===== config.mk =====
export PLATFORM = ihp-sg13g2
export DESIGN_NAME = drawbridge_sequencer
export DESIGN_NICKNAME = d
export VERILOG_FILES = /design/src/rtl/drawbridge_sequencer.sv
export SDC_FILE = /design/constraint.sdc
export NUM_CORES = 1
export LEC_CHECK = 0
export BUFFER_PORTS_ARGS = -buffer_cell sg13g2_buf_2
export CAP_MARGIN = 20
export CORE_MARGIN = 20
export CORE_UTILIZATION = 45
export DETAILED_ROUTE_END_ITERATION = 7
export PLACE_DENSITY = 0.74
export SYNTH_ARGS = -nofsm -noshare
export SYNTH_HDL_FRONTEND = slang
export SYNTH_SLANG_ARGS = --single-unit

===== constraint.sdc =====
create_clock -name i_clock -period 1.75 [get_ports i_clock]
set_input_delay 0.2625 -clock i_clock [delete_from_list [all_inputs] [get_ports i_clock]]
set_output_delay 0.2625 -clock i_clock [all_outputs]
set_load 0.01 [all_outputs]

===== src/rtl/drawbridge_sequencer.sv =====
// Drawbridge sequencer: warn, clear, raise, hold open for boats, lower; sticky fault on bad limit switches.
// Optional motion timeout enabled by defining DBS_TIMEOUT_EN.
module drawbridge_sequencer #(
  parameter int WARN_CYCLES  = 8,
  parameter int MOVE_TIMEOUT = 32,
  parameter int HOLD_MIN     = 4,
  parameter int CNT_W        = 16
) (
  input  logic       i_clock,
  input  logic       i_reset,
  input  logic       i_boatReq,
  input  logic       i_roadClear,
  input  logic       i_bridgeUp,
  input  logic       i_bridgeDown,
  output logic       o_mtUp,
  output logic       o_mtDn,
  output logic       o_al,
  output logic       o_tfl,
  output logic       o_boatGo,
  output logic       o_fault,
  output logic [2:0] o_state
);

  typedef enum logic [2:0] {
    S_IDLE       = 3'd0,
    S_WARN       = 3'd1,
    S_CLEAR_WAIT = 3'd2,
    S_RAISE      = 3'd3,
    S_OPEN       = 3'd4,
    S_LOWER      = 3'd5,
    S_FAULT      = 3'd6,
    S_ILLEGAL    = 3'd7
  } state_t;

  localparam logic [CNT_W-1:0] WARN_LAST = CNT_W'(WARN_CYCLES - 1);
  localparam logic [CNT_W-1:0] HOLD_LAST = CNT_W'(HOLD_MIN - 1);

  state_t           r_state;
  logic [CNT_W-1:0] r_timer;
  state_t           w_next;
  logic             w_moveExpired;
  logic             w_mtUp, w_mtDn, w_al, w_tfl, w_boatGo, w_fault;

`ifdef DBS_TIMEOUT_EN
  localparam logic [CNT_W-1:0] MOVE_LAST = CNT_W'(MOVE_TIMEOUT - 1);
  assign w_moveExpired = (r_timer == MOVE_LAST);
`else
  // Motion waits forever on the limit switch; MOVE_TIMEOUT is only referenced here.
  logic w_unusedMoveTimeout;
  assign w_unusedMoveTimeout = (MOVE_TIMEOUT > 0);
  assign w_moveExpired       = 1'b0;
`endif

  always_comb begin
    w_next = r_state;
    if (i_bridgeUp && i_bridgeDown && (r_state != S_FAULT)) begin
      w_next = S_FAULT;
    end else begin
      case (r_state)
        S_IDLE:       if (i_boatReq) w_next = S_WARN;
        S_WARN:       if (r_timer == WARN_LAST) w_next = S_CLEAR_WAIT;
        S_CLEAR_WAIT: if (i_roadClear) w_next = S_RAISE;
        S_RAISE: begin
          if (i_bridgeUp)         w_next = S_OPEN;
          else if (w_moveExpired) w_next = S_FAULT;
        end
        S_OPEN:       if ((r_timer >= HOLD_LAST) && !i_boatReq) w_next = S_LOWER;
        // A returning boat re-opens the bridge even if the deck has just touched down.
        S_LOWER: begin
          if (i_boatReq)          w_next = S_RAISE;
          else if (i_bridgeDown)  w_next = S_IDLE;
          else if (w_moveExpired) w_next = S_FAULT;
        end
        S_FAULT:      w_next = S_FAULT;
        default:      w_next = S_FAULT;
      endcase
    end
  end

  always_comb begin
    w_mtUp   = 1'b0;
    w_mtDn   = 1'b0;
    w_al     = 1'b0;
    w_tfl    = 1'b0;
    w_boatGo = 1'b0;
    w_fault  = 1'b0;
    case (w_next)
      S_IDLE: ;
      S_WARN, S_CLEAR_WAIT: begin
        w_al  = 1'b1;
        w_tfl = 1'b1;
      end
      S_RAISE: begin
        w_mtUp = 1'b1;
        w_al   = 1'b1;
        w_tfl  = 1'b1;
      end
      S_OPEN: begin
        w_tfl    = 1'b1;
        w_boatGo = 1'b1;
      end
      S_LOWER: begin
        w_mtDn = 1'b1;
        w_al   = 1'b1;
        w_tfl  = 1'b1;
      end
      default: begin
        w_al    = 1'b1;
        w_tfl   = 1'b1;
        w_fault = 1'b1;
      end
    endcase
  end

  // Outputs are loaded with the decode of the state being entered, so they track r_state exactly.
  always_ff @(posedge i_clock) begin
    if (i_reset) begin
      r_state  <= S_IDLE;
      r_timer  <= '0;
      o_mtUp   <= 1'b0;
      o_mtDn   <= 1'b0;
      o_al     <= 1'b0;
      o_tfl    <= 1'b0;
      o_boatGo <= 1'b0;
      o_fault  <= 1'b0;
    end else begin
      r_state <= w_next;
      if (w_next != r_state)  r_timer <= '0;
      else if (r_timer != '1) r_timer <= r_timer + 1'b1;
      o_mtUp   <= w_mtUp;
      o_mtDn   <= w_mtDn;
      o_al     <= w_al;
      o_tfl    <= w_tfl;
      o_boatGo <= w_boatGo;
      o_fault  <= w_fault;
    end
  end

  assign o_state = r_state;

endmodule


==> results of run 1 <==
==> cell type report <==
class / instances / area (um^2) / area share, %
flip-flops and latches: 25 / 1220 / 41.6
clock inverters: 3 / 16.3 / 0.555
tie cells: 25 / 181 / 6.17
repair buffers: 24 / 203 / 6.91
multi-input cells: 118 / 1200 / 41.0
clock buffers: 5 / 72.6 / 2.47
inverters: 7 / 38.1 / 1.30
==> logic make-up (layout without fill, tap and decap cells) <==
| family | count (synthesis) | after routing | synth area share, % |
|---|---|---|---|
| buffers and inverters | 14 | 39 | 5.36 |
| AND/OR/NAND/NOR | 88 | 88 | 34.3 |
| AO/OA/AOI/OAI | 26 | 26 | 10.0 |
| flip-flops | 25 | 25 | 47.6 |
| other | 1 | 25 | 0.282 |
| multiplexers | 1 | 1 | 0.775 |
| XOR/XNOR | 3 | 3 | 1.69 |
==> critical path, stage by stage, from the launching register on <==
cell and delay (ns):
dfrbpq_1 0.24, nor4_2 0.17, nand4_1 0.21, a221oi_1 0.23
nand3_1 0.22, a22oi_1 0.16, buf_2 0.18, nor3_1 0.08
==> flip-flops by register name (all words and copies together) (netlist names) <==
signal,cells
o_state,3
o_mtDn,1
o_fault,1
o_mtUp,1
r_timer,16
o_boatGo,1
o_tfl,1
o_al,1
==> stage by stage <==
stage / cells / area (um^2) / total power (W) / setup WS [ns]
floorplan: 182 / 2750 / 0.000918 / 0.408
global placement: 199 / 2850 / 0.000941 / 0.235
detailed placement: 199 / 2850 / 0.000945 / 0.104
CTS: 207 / 2940 / 0.00118 / 0.0951
global route: 207 / 2940 / 0.00122 / 0.0360
finish: 207 / 2940 / 0.00117 / 0.147
==> worst max-delay path by stage <==
stage                          endpoint                      from  cells past startpoint  slack [ns]
2_1_floorplan   r_timer[6]$_SDFFE_PP0P_  r_timer[13]$_SDFFE_PP0P_                      8        0.41
3_3_place_gp   r_timer[13]$_SDFFE_PP0P_  r_timer[13]$_SDFFE_PP0P_                      7        0.24
3_5_place_dp   r_timer[11]$_SDFFE_PP0P_   r_timer[9]$_SDFFE_PP0P_                      7        0.10
4_1_cts        r_timer[11]$_SDFFE_PP0P_   r_timer[9]$_SDFFE_PP0P_                      7         0.1
5_1_grt        r_timer[11]$_SDFFE_PP0P_   r_timer[8]$_SDFFE_PP0P_                      7        0.04
6_report       r_timer[11]$_SDFFE_PP0P_   r_timer[9]$_SDFFE_PP0P_                      7        0.15
==> report_power, final <==
part           switching, W  total (W)  internal, W
logic             0.0000725   0.000125    0.0000521
clock network      0.000122   0.000233     0.000111
registers         0.0000119   0.000813     0.000801
total              0.000207    0.00117     0.000964
==> per-layer routing <==
metal | wire (um) | part of all wire [%] | GRT usage (%)
Metal2 | 2400 | 58 | 12.7
Metal3 | 1630 | 39 | 6.07
Metal4 | 128 | 3.1 | 0
Metal5 | 10 | 0.24 | 0
==> timing repair <==
item,CTS,global route
setup endpoints to repair,0,16
hold endpoints to repair,0,0
resized for setup,0,2
==> cells in the final DEF, fill, tap and decap left out, types with 8 or more instances in the layout <==
master and n:
o21ai_1 9, nor2_2 8, tiehi 25, buf_2 16, nand3_1 9, nor3_1 10, nand2_1 8, buf_1 8
inv_1 10, a21oi_1 11, dfrbpq_1 25, nand2b_1 9, nor2_1 13
==> impl_metrics.py, run 1 <==
metrics = {
    "layout": {
        "drive_above_1_share_pct": 17.9,
        "fillers": 313,
        "final_util_pct": 54.3,
        "n_antenna_cell": 0,
        "area_delta_synth_final_pct": 14.2,
        "nets": 212,
    },
    "drt": {
        "firstDrtPassIters": 4,
        "drc": 0,
        "vias": 1256,
        "dr.first_iter.drc_count": 99,
        "drt_wl_total_um": 4170,
        "ant_nets": 0,
        "wl_per_cell_um": 20.1,
        "vias_per_cell": 6.07,
    },
    "global_routing": {
        "grt_pass1_vias": 1162,
        "grt_max_degree": 9,
        "antenna_found_initial": 0,
        "grt_usage_pct": 4.47,
        "gr-total-overflow": 0,
        "grt_pass1_wl_um": 6840,
    },
    "sta": {
        "hold_ws_ns": 0.235,
        "hold_viol": 0,
        "setup_viol": 0,
        "rsz0062_at_grt": "no",
        "clock_skew_ns": 0.00396,
        "final.min_clock_period_ns": 1.60,
        "worst_pin_slew_ns": 0.261,
        "final_max_slew_viol_count": 0,
        "fin_setup_tns_ns": 0,
        "period_share_pct": 91.6,
        "max-slew-margin-rel_pct": 89.6,
        "drv_fanout": 0,
        "fmaxAchievable_ghz": 0.624,
    },
    "die": {
        "tap_cells": 0,
        "io_pins": 15,
        "initial_core_util_pct": 47.6,
        "die_w_um": 116,
        "rows": 19,
        "core_um2": 5410,
        "die_y_um": 116,
        "die_area_um2": 13400,
    },
    "worst_setup_path": {
        "cp-end-kind": "register",
        "arrival_ns": 1.68,
        "reg2reg_depth": 7,
        "r2r_setup_slack_ns": 0.15,
        "timing.rr.start": "r_timer[9]$_SDFFE_PP0P_",
        "required_ns": 1.83,
        "cp-start-kind": "register",
        "r2r_end": "r_timer[11]$_SDFFE_PP0P_",
        "cp_max_fo": 8,
        "path_class": "reg2reg",
    },
    "cts": {
        "cts_tree": "built",
        "clockBufferDepth": 2,
        "clkTransAtPathRegs_ns": 0.05,
        "root_buffer": "buf_4",
        "cts_setup_buffers": 0,
        "clkSinkCount": 25,
        "numCtsBuffers": 5,
        "htree_levels": 2,
        "hold_buffers": 0,
        "clkLatencyLatePin_ns": 0.19,
    },
    "yosys": {
        "yosys.area.top_type": "dfrbpq_1",
        "syn_area_um2": 2570,
        "synthTopCellsByArea": "dfrbpq_1 (48%), a21oi_1 (3.9%), nor2_1 (3.7%)",
        "ys_seq_area_share_pct": 47.6,
        "synth_top_area_share_pct": 47.6,
        "yosysWarnings": 1,
        "synth_commonest_cells": "dfrbpq_1 (25), nor2_1 (13), a21oi_1 (11)",
        "synth_most_common_cell": "dfrbpq_1",
        "ys_ff_latch": 25,
        "synth_ff_type": "dfrbpq_1",
        "synth_cell_types": 32,
        "synth.avg_cell_area_um2": 16.3,
        "syn_inst": 158,
    },
    "outcome": {
        "status": "finished, final reports clean",
    },
    "job": {
        "max-cap-violations": 0,
    },
    "power_and_ir_drop": {
        "p_leak_nw": 164,
        "vdd_drop_max_v": 0.00470,
        "power_density_nw_per_um2": 398,
    },
    "min_path": {
        "min_from": "i_reset",
        "hold_class": "in2reg",
        "hold_path_end": "o_state[0]$_SDFF_PP0_",
        "hold_path_depth": 2,
    },
    "placement": {
        "io_buffers": 14,
        "place_congestion": 0.507,
        "hpwl_um": 3180,
    },
}
No activity file was read; power rests on OpenSTA's default activity.
==> inputs of run 2 (changes only) <==
--- a/config.mk
+++ b/config.mk
@@ -5,12 +5,16 @@
 export SDC_FILE = /design/constraint.sdc
 export NUM_CORES = 1
 export LEC_CHECK = 0
+export ABC_CLOCK_PERIOD_IN_PS = 1750
 export BUFFER_PORTS_ARGS = -buffer_cell sg13g2_buf_2
 export CAP_MARGIN = 20
+export CELL_PAD_IN_SITES_DETAIL_PLACEMENT = 1
+export CELL_PAD_IN_SITES_GLOBAL_PLACEMENT = 1
 export CORE_MARGIN = 20
 export CORE_UTILIZATION = 45
 export DETAILED_ROUTE_END_ITERATION = 7
-export PLACE_DENSITY = 0.74
+export PLACE_DENSITY = 0.87
+export SETUP_SLACK_MARGIN = 0.3
 export SYNTH_ARGS = -nofsm -noshare
 export SYNTH_HDL_FRONTEND = slang
 export SYNTH_SLANG_ARGS = --single-unit
==> impl_metrics.py, run 2 (synthesis gave the netlist of run 1 again) <==
metrics = {
    "worst_setup_path": {
        "slowest_stage": "dfrbpq_2",
        "required_ns": 1.83,
        "critPathMaxStageDelay_ns": 0.21,
        "cp-start-kind": "register",
        "cp_cell_sequence": "nor4_2 -> nand4_1 -> buf_2 -> buf_1 -> nor4_2 -> nor3_1 -> a22oi_1 -> buf_1 -> buf_8 -> nor2_2",
        "cp-end-kind": "register",
        "reg2reg_depth": 10,
        "crit_path_start": "r_timer[13]$_SDFFE_PP0P_",
        "cp_max_fo": 8,
        "r2r_setup_slack_ns": 0.31,
        "r2r_end": "r_timer[9]$_SDFFE_PP0P_",
        "arrival_ns": 1.52,
        "timing.rr.start": "r_timer[13]$_SDFFE_PP0P_",
        "endpoint": "r_timer[9]$_SDFFE_PP0P_",
        "path_class": "reg2reg",
    },
    "cts": {
        "root_buffer": "buf_4",
        "numCtsBuffers": 5,
        "clkSinkCount": 25,
        "clkLatencyLatePin_ns": 0.20,
        "clockBufferDepth": 2,
        "clkTransAtPathRegs_ns": 0.05,
        "cts_tree": "built",
        "htree_levels": 2,
    },
    "die": {
        "rows": 19,
        "die_area_um2": 13400,
        "die_y_um": 116,
        "tap_cells": 0,
        "core_um2": 5410,
        "io_pins": 15,
        "initial_core_util_pct": 47.6,
        "die_w_um": 116,
    },
    "sta": {
        "final.min_clock_period_ns": 1.44,
        "worst_pin_slew_ns": 0.288,
        "drv_fanout": 0,
        "period_share_pct": 82.5,
        "final_max_slew_viol_count": 0,
        "clock_skew_ns": 0.00866,
        "max-slew-margin-rel_pct": 88.5,
        "hold_viol": 0,
        "setup_viol": 0,
        "fmaxAchievable_ghz": 0.693,
        "setup_slack_ns": 0.306,
        "fin_setup_tns_ns": 0,
        "rsz0062_at_grt": "yes",
    },
    "drt": {
        "vias_per_cell": 5.96,
        "dr.first_iter.drc_count": 91,
        "firstDrtPassIters": 4,
        "vias": 1347,
        "drt_wl_total_um": 5600,
        "wl_per_cell_um": 24.8,
        "ant_nets": 0,
        "drc": 0,
    },
    "power_and_ir_drop": {
        "power_density_nw_per_um2": 378,
        "clkPwrFrac_pct": 19.8,
        "seqPwrFrac_pct": 67.5,
        "p_leak_nw": 126,
        "p_comb_share_pct": 12.7,
        "p_switching_w": 0.000228,
        "p_sw_share_pct": 18.8,
        "vdd_drop_max_v": 0.00353,
        "internal_power_w": 0.000980,
    },
    "layout": {
        "largest_reg_flops": 16,
        "drive_above_1_share_pct": 24.8,
        "regMostFlops": "r_timer",
        "final_common_cell": "tiehi",
        "final_cell_mix": "tiehi (25), buf_1 (23), dfrbpq_1 (19)",
        "n_antenna_cell": 0,
        "area_delta_synth_final_pct": 24.0,
        "nets": 231,
        "stdcell_count": 226,
    },
    "placement": {
        "place_congestion": 0.500,
        "pre_cts_ws_ns": 0.0640,
        "io_buffers": 14,
        "dp.cells": 199,
        "hpwl_um": 3900,
    },
    "global_routing": {
        "grt_usage_pct": 5.64,
        "grt_max_degree": 9,
        "gr-total-overflow": 0,
        "grt_pass1_vias": 1281,
        "grt_pass1_wl_um": 8470,
        "antenna_found_initial": 0,
    },
    "min_path": {
        "hold_class": "in2reg",
    },
    "job": {
        "max-cap-violations": 0,
    },
    "outcome": {
        "status": "finished, final reports clean",
    },
}
[run 2: cell count changes in the layout (fill, tap and decap cells not counted), moves of 2 or more]
cell and delta:
buf_1 +15, nor3_1 -7, nor3_2 +7, dfrbpq_1 -6
dfrbpq_2 +6, buf_2 +2, buf_8 +2
[run 2: power groups by stage]
stage	clock, W	combinational, W	sequential (W)
finish	0.000239	0.000153	0.000815
global route	0.000271	0.000167	0.000817
CTS	0.000246	0.000135	0.000814
detailed placement	0	0.000126	0.000825
global placement	0	0.000119	0.000823
floorplan	0	0.0000944	0.000823
[run 2: metrics by stage]
step           hold slack, ns  utilization (%)  instance area [um^2]  power [W]
6_report                0.238             59.0                  3190    0.00121
5_1_grt                 0.232             59.0                  3190    0.00126
4_1_cts                 0.230             55.1                  2980    0.00120
3_5_place_dp            0.341             52.6                  2850   0.000951
3_3_place_gp            0.328             52.6                  2850   0.000942
2_1_floorplan           0.299                -                  2750   0.000918
[run 2: worst min path at each step]
stage                                 start                       to  slack [ns]  depth (start not counted)
detailed placement  r_timer[7]$_SDFFE_PP0P_  r_timer[7]$_SDFFE_PP0P_        0.34                          2
floorplan           r_timer[7]$_SDFFE_PP0P_  r_timer[7]$_SDFFE_PP0P_        0.30                          2
global placement    r_timer[7]$_SDFFE_PP0P_  r_timer[7]$_SDFFE_PP0P_        0.33                          2
finish                              i_reset         o_tfl$_SDFF_PP0_        0.24                          2
global route                        i_reset          o_al$_SDFF_PP0_        0.23                          2
CTS                                 i_reset         o_tfl$_SDFF_PP0_        0.23                          2
[run 2: layer usage]
layer   vias to the layer above  routed length, um  GRT usage (%)
Metal1                      689                  -              -
Metal2                      608               3450           17.3
Metal3                       48               1820           6.46
Metal4                        2                319          0.352
Metal5                        -                 12              0
[run 2: cell type report]
type	instances	area [um^2]
Tie cell	25	181
Clock buffer	5	72.6
Fill cell	381	2220
Sequential cell	25	1240
Timing Repair Buffer	43	377
Inverter	7	38.1
Multi-Input combinational cell	118	1270
Clock inverter	3	16.3
[run 2: worst max-delay path: cells and delay by family, from the launching register on]
kind / cells / cell delay [ns]
AOI/OAI and AO/OA: 1 / 0.10
buffers and inverters: 4 / 0.40
DFF: 1 / 0.21
and+or+nand+nor: 5 / 0.58
[run 2: what timing repair did]
item                       4_1_cts  5_1_grt
setup endpoints to repair       20       23
pin swaps                        3       22
cloned                           0        0
hold buffers                     0        0
resized for setup                5       19
setup buffers                    3       16
==> inputs of run 3 (changes only) <==
--- a/config.mk
+++ b/config.mk
@@ -5,7 +5,7 @@
 export SDC_FILE = /design/constraint.sdc
 export NUM_CORES = 1
 export LEC_CHECK = 0
-export ABC_CLOCK_PERIOD_IN_PS = 1750
+export ABC_CLOCK_PERIOD_IN_PS = 1500
 export BUFFER_PORTS_ARGS = -buffer_cell sg13g2_buf_2
 export CAP_MARGIN = 20
 export CELL_PAD_IN_SITES_DETAIL_PLACEMENT = 1
==> constraint.sdc (replaced) <==
create_clock -name i_clock -period 1.5 [get_ports i_clock]
set_input_delay 0.225 -clock i_clock [delete_from_list [all_inputs] [get_ports i_clock]]
set_output_delay 0.225 -clock i_clock [all_outputs]
set_load 0.01 [all_outputs]
==> impl_metrics.py, run 3 (synthesis gave the netlist of run 1 again) <==
metrics = {
    "outcome": {
        "status": "finished, final reports clean",
    },
    "sta": {
        "period_share_pct": 93.4,
        "rsz0062_at_grt": "yes",
        "setup_slack_ns": 0.0994,
        "final.min_clock_period_ns": 1.40,
        "clock_skew_ns": 0.0109,
        "fin_setup_tns_ns": 0,
        "setup_viol": 0,
        "hold_viol": 0,
        "final_max_slew_viol_count": 0,
        "max-slew-margin-rel_pct": 88.9,
        "fmaxAchievable_ghz": 0.714,
        "worst_pin_slew_ns": 0.278,
        "drv_fanout": 0,
    },
    "cts": {
        "hold_buffers": 0,
        "root_buffer": "buf_4",
        "htree_levels": 2,
        "clkSinkCount": 25,
        "numCtsBuffers": 5,
        "clkLatencyLatePin_ns": 0.20,
        "cts_tree": "built",
        "clockBufferDepth": 2,
        "clkTransAtPathRegs_ns": 0.06,
    },
    "global_routing": {
        "antenna_found_initial": 0,
        "grt_pass1_vias": 1341,
        "grt_usage_pct": 5.34,
        "grt_max_degree": 9,
        "gr-total-overflow": 0,
        "grt_pass1_wl_um": 8170,
    },
    "layout": {
        "largest_reg_flops": 16,
        "nets": 231,
        "final_cell_mix": "tiehi (25), buf_1 (21), buf_2 (20)",
        "stdcell_count": 226,
        "drive_above_1_share_pct": 27.4,
        "stdcell_area_um2": 3190,
        "area_delta_synth_final_pct": 24.0,
        "n_antenna_cell": 0,
        "final_util_pct": 59.0,
        "regMostFlops": "r_timer",
        "final_common_cell": "tiehi",
    },
    "die": {
        "tap_cells": 0,
        "die_w_um": 116,
        "die_area_um2": 13400,
        "initial_core_util_pct": 47.6,
        "die_y_um": 116,
        "core_um2": 5410,
        "io_pins": 15,
        "rows": 19,
    },
    "drt": {
        "firstDrtPassIters": 4,
        "drc": 0,
        "vias_per_cell": 5.84,
        "ant_nets": 0,
        "vias": 1319,
        "drt_wl_total_um": 5090,
        "wl_metal3_um": 1860,
        "wl_metal4_um": 207,
        "routedLengthmetal2_um": 3020,
        "dr.first_iter.drc_count": 69,
        "wl_per_cell_um": 22.5,
    },
    "placement": {
        "placed_area_um2": 2870,
        "hpwl_um": 3610,
        "place_congestion": 0.502,
        "pre_cts_ws_ns": -0.0258,
        "io_buffers": 14,
        "dp.cells": 200,
    },
    "power_and_ir_drop": {
        "p_leak_nw": 127,
        "power_density_nw_per_um2": 444,
        "vdd_drop_max_v": 0.00260,
    },
    "worst_setup_path": {
        "cp-start-kind": "register",
        "arrival_ns": 1.49,
        "required_ns": 1.58,
        "cp_max_fo": 8,
        "cp-end-kind": "register",
        "crit_path_start": "r_timer[10]$_SDFFE_PP0P_",
        "path_class": "reg2reg",
        "timing.rr.start": "r_timer[10]$_SDFFE_PP0P_",
    },
    "min_path": {
        "min_from": "i_reset",
        "hold_class": "in2reg",
    },
    "job": {
        "max-cap-violations": 0,
    },
}
## run 3: changes by cell type in the layout (fill, tap and decap cells not counted), moves of 2 or more
cell and delta:
buf_1 -2, dfrbpq_2 +4, dfrbpq_1 -4, nor2_1 -2
nor3_2 -3, nor2_2 +2, nor3_1 +3, buf_2 +2
## run 3: repair_timing
action	in CTS	in global routing
pin swaps	14	9
setup buffers	13	5
hold endpoints to repair	0	0
endpoints found under the setup margin	24	24
resized for setup	18	5
## run 3: power breakdown
group	internal [W]	switching [W]	total, W
clock network	0.000129	0.000155	0.000285
registers	0.000937	0.0000169	0.000953
logic	0.0000827	0.0000977	0.000180
total	0.00115	0.000270	0.00142
## run 3: worst max-delay path: stages, from the launching register on
cell	delay, ns
dfrbpq_2	0.20
nor4_2	0.14
nand4_1	0.19
a221oi_1	0.21
nand3_1	0.15
a22oi_1	0.14
buf_1	0.12
buf_8	0.09
nor3_1	0.04
## run 3: metal layers
layer / share of wire, % / vias to the layer above / global-route usage [%]
Metal1: - / 689 / -
Metal5: 0 / - / 0
Metal2: 59 / 584 / 15.0
Metal4: 4.1 / 0 / 0.141
Metal3: 37 / 46 / 7.27
## run 3: layout make-up
type	instances	area (um^2)
Timing Repair Buffer	43	381
Clock inverter	3	16.3
Multi-Input combinational cell	118	1260
Inverter	7	38.1
Fill cell	378	2220
Clock buffer	5	72.6
Sequential cell	25	1240
Tie cell	25	181
## run 3: per-stage QoR
stage	total power, W	hold slack (ns)
3_5_place_dp	0.00111	0.330
5_1_grt	0.00147	0.175
3_3_place_gp	0.00110	0.318
4_1_cts	0.00141	0.177
2_1_floorplan	0.00107	0.278
6_report	0.00142	0.187
## run 3: worst paths after layout
path | endpoint | slack [ns] | cells past startpoint
min | o_tfl$_SDFF_PP0_ | 0.19 | 2
min reg2reg | r_timer[7]$_SDFFE_PP0P_ | 0.34 | 2
max | r_timer[14]$_SDFFE_PP0P_ | 0.1 | 8
max reg2reg | r_timer[14]$_SDFFE_PP0P_ | 0.1 | 8
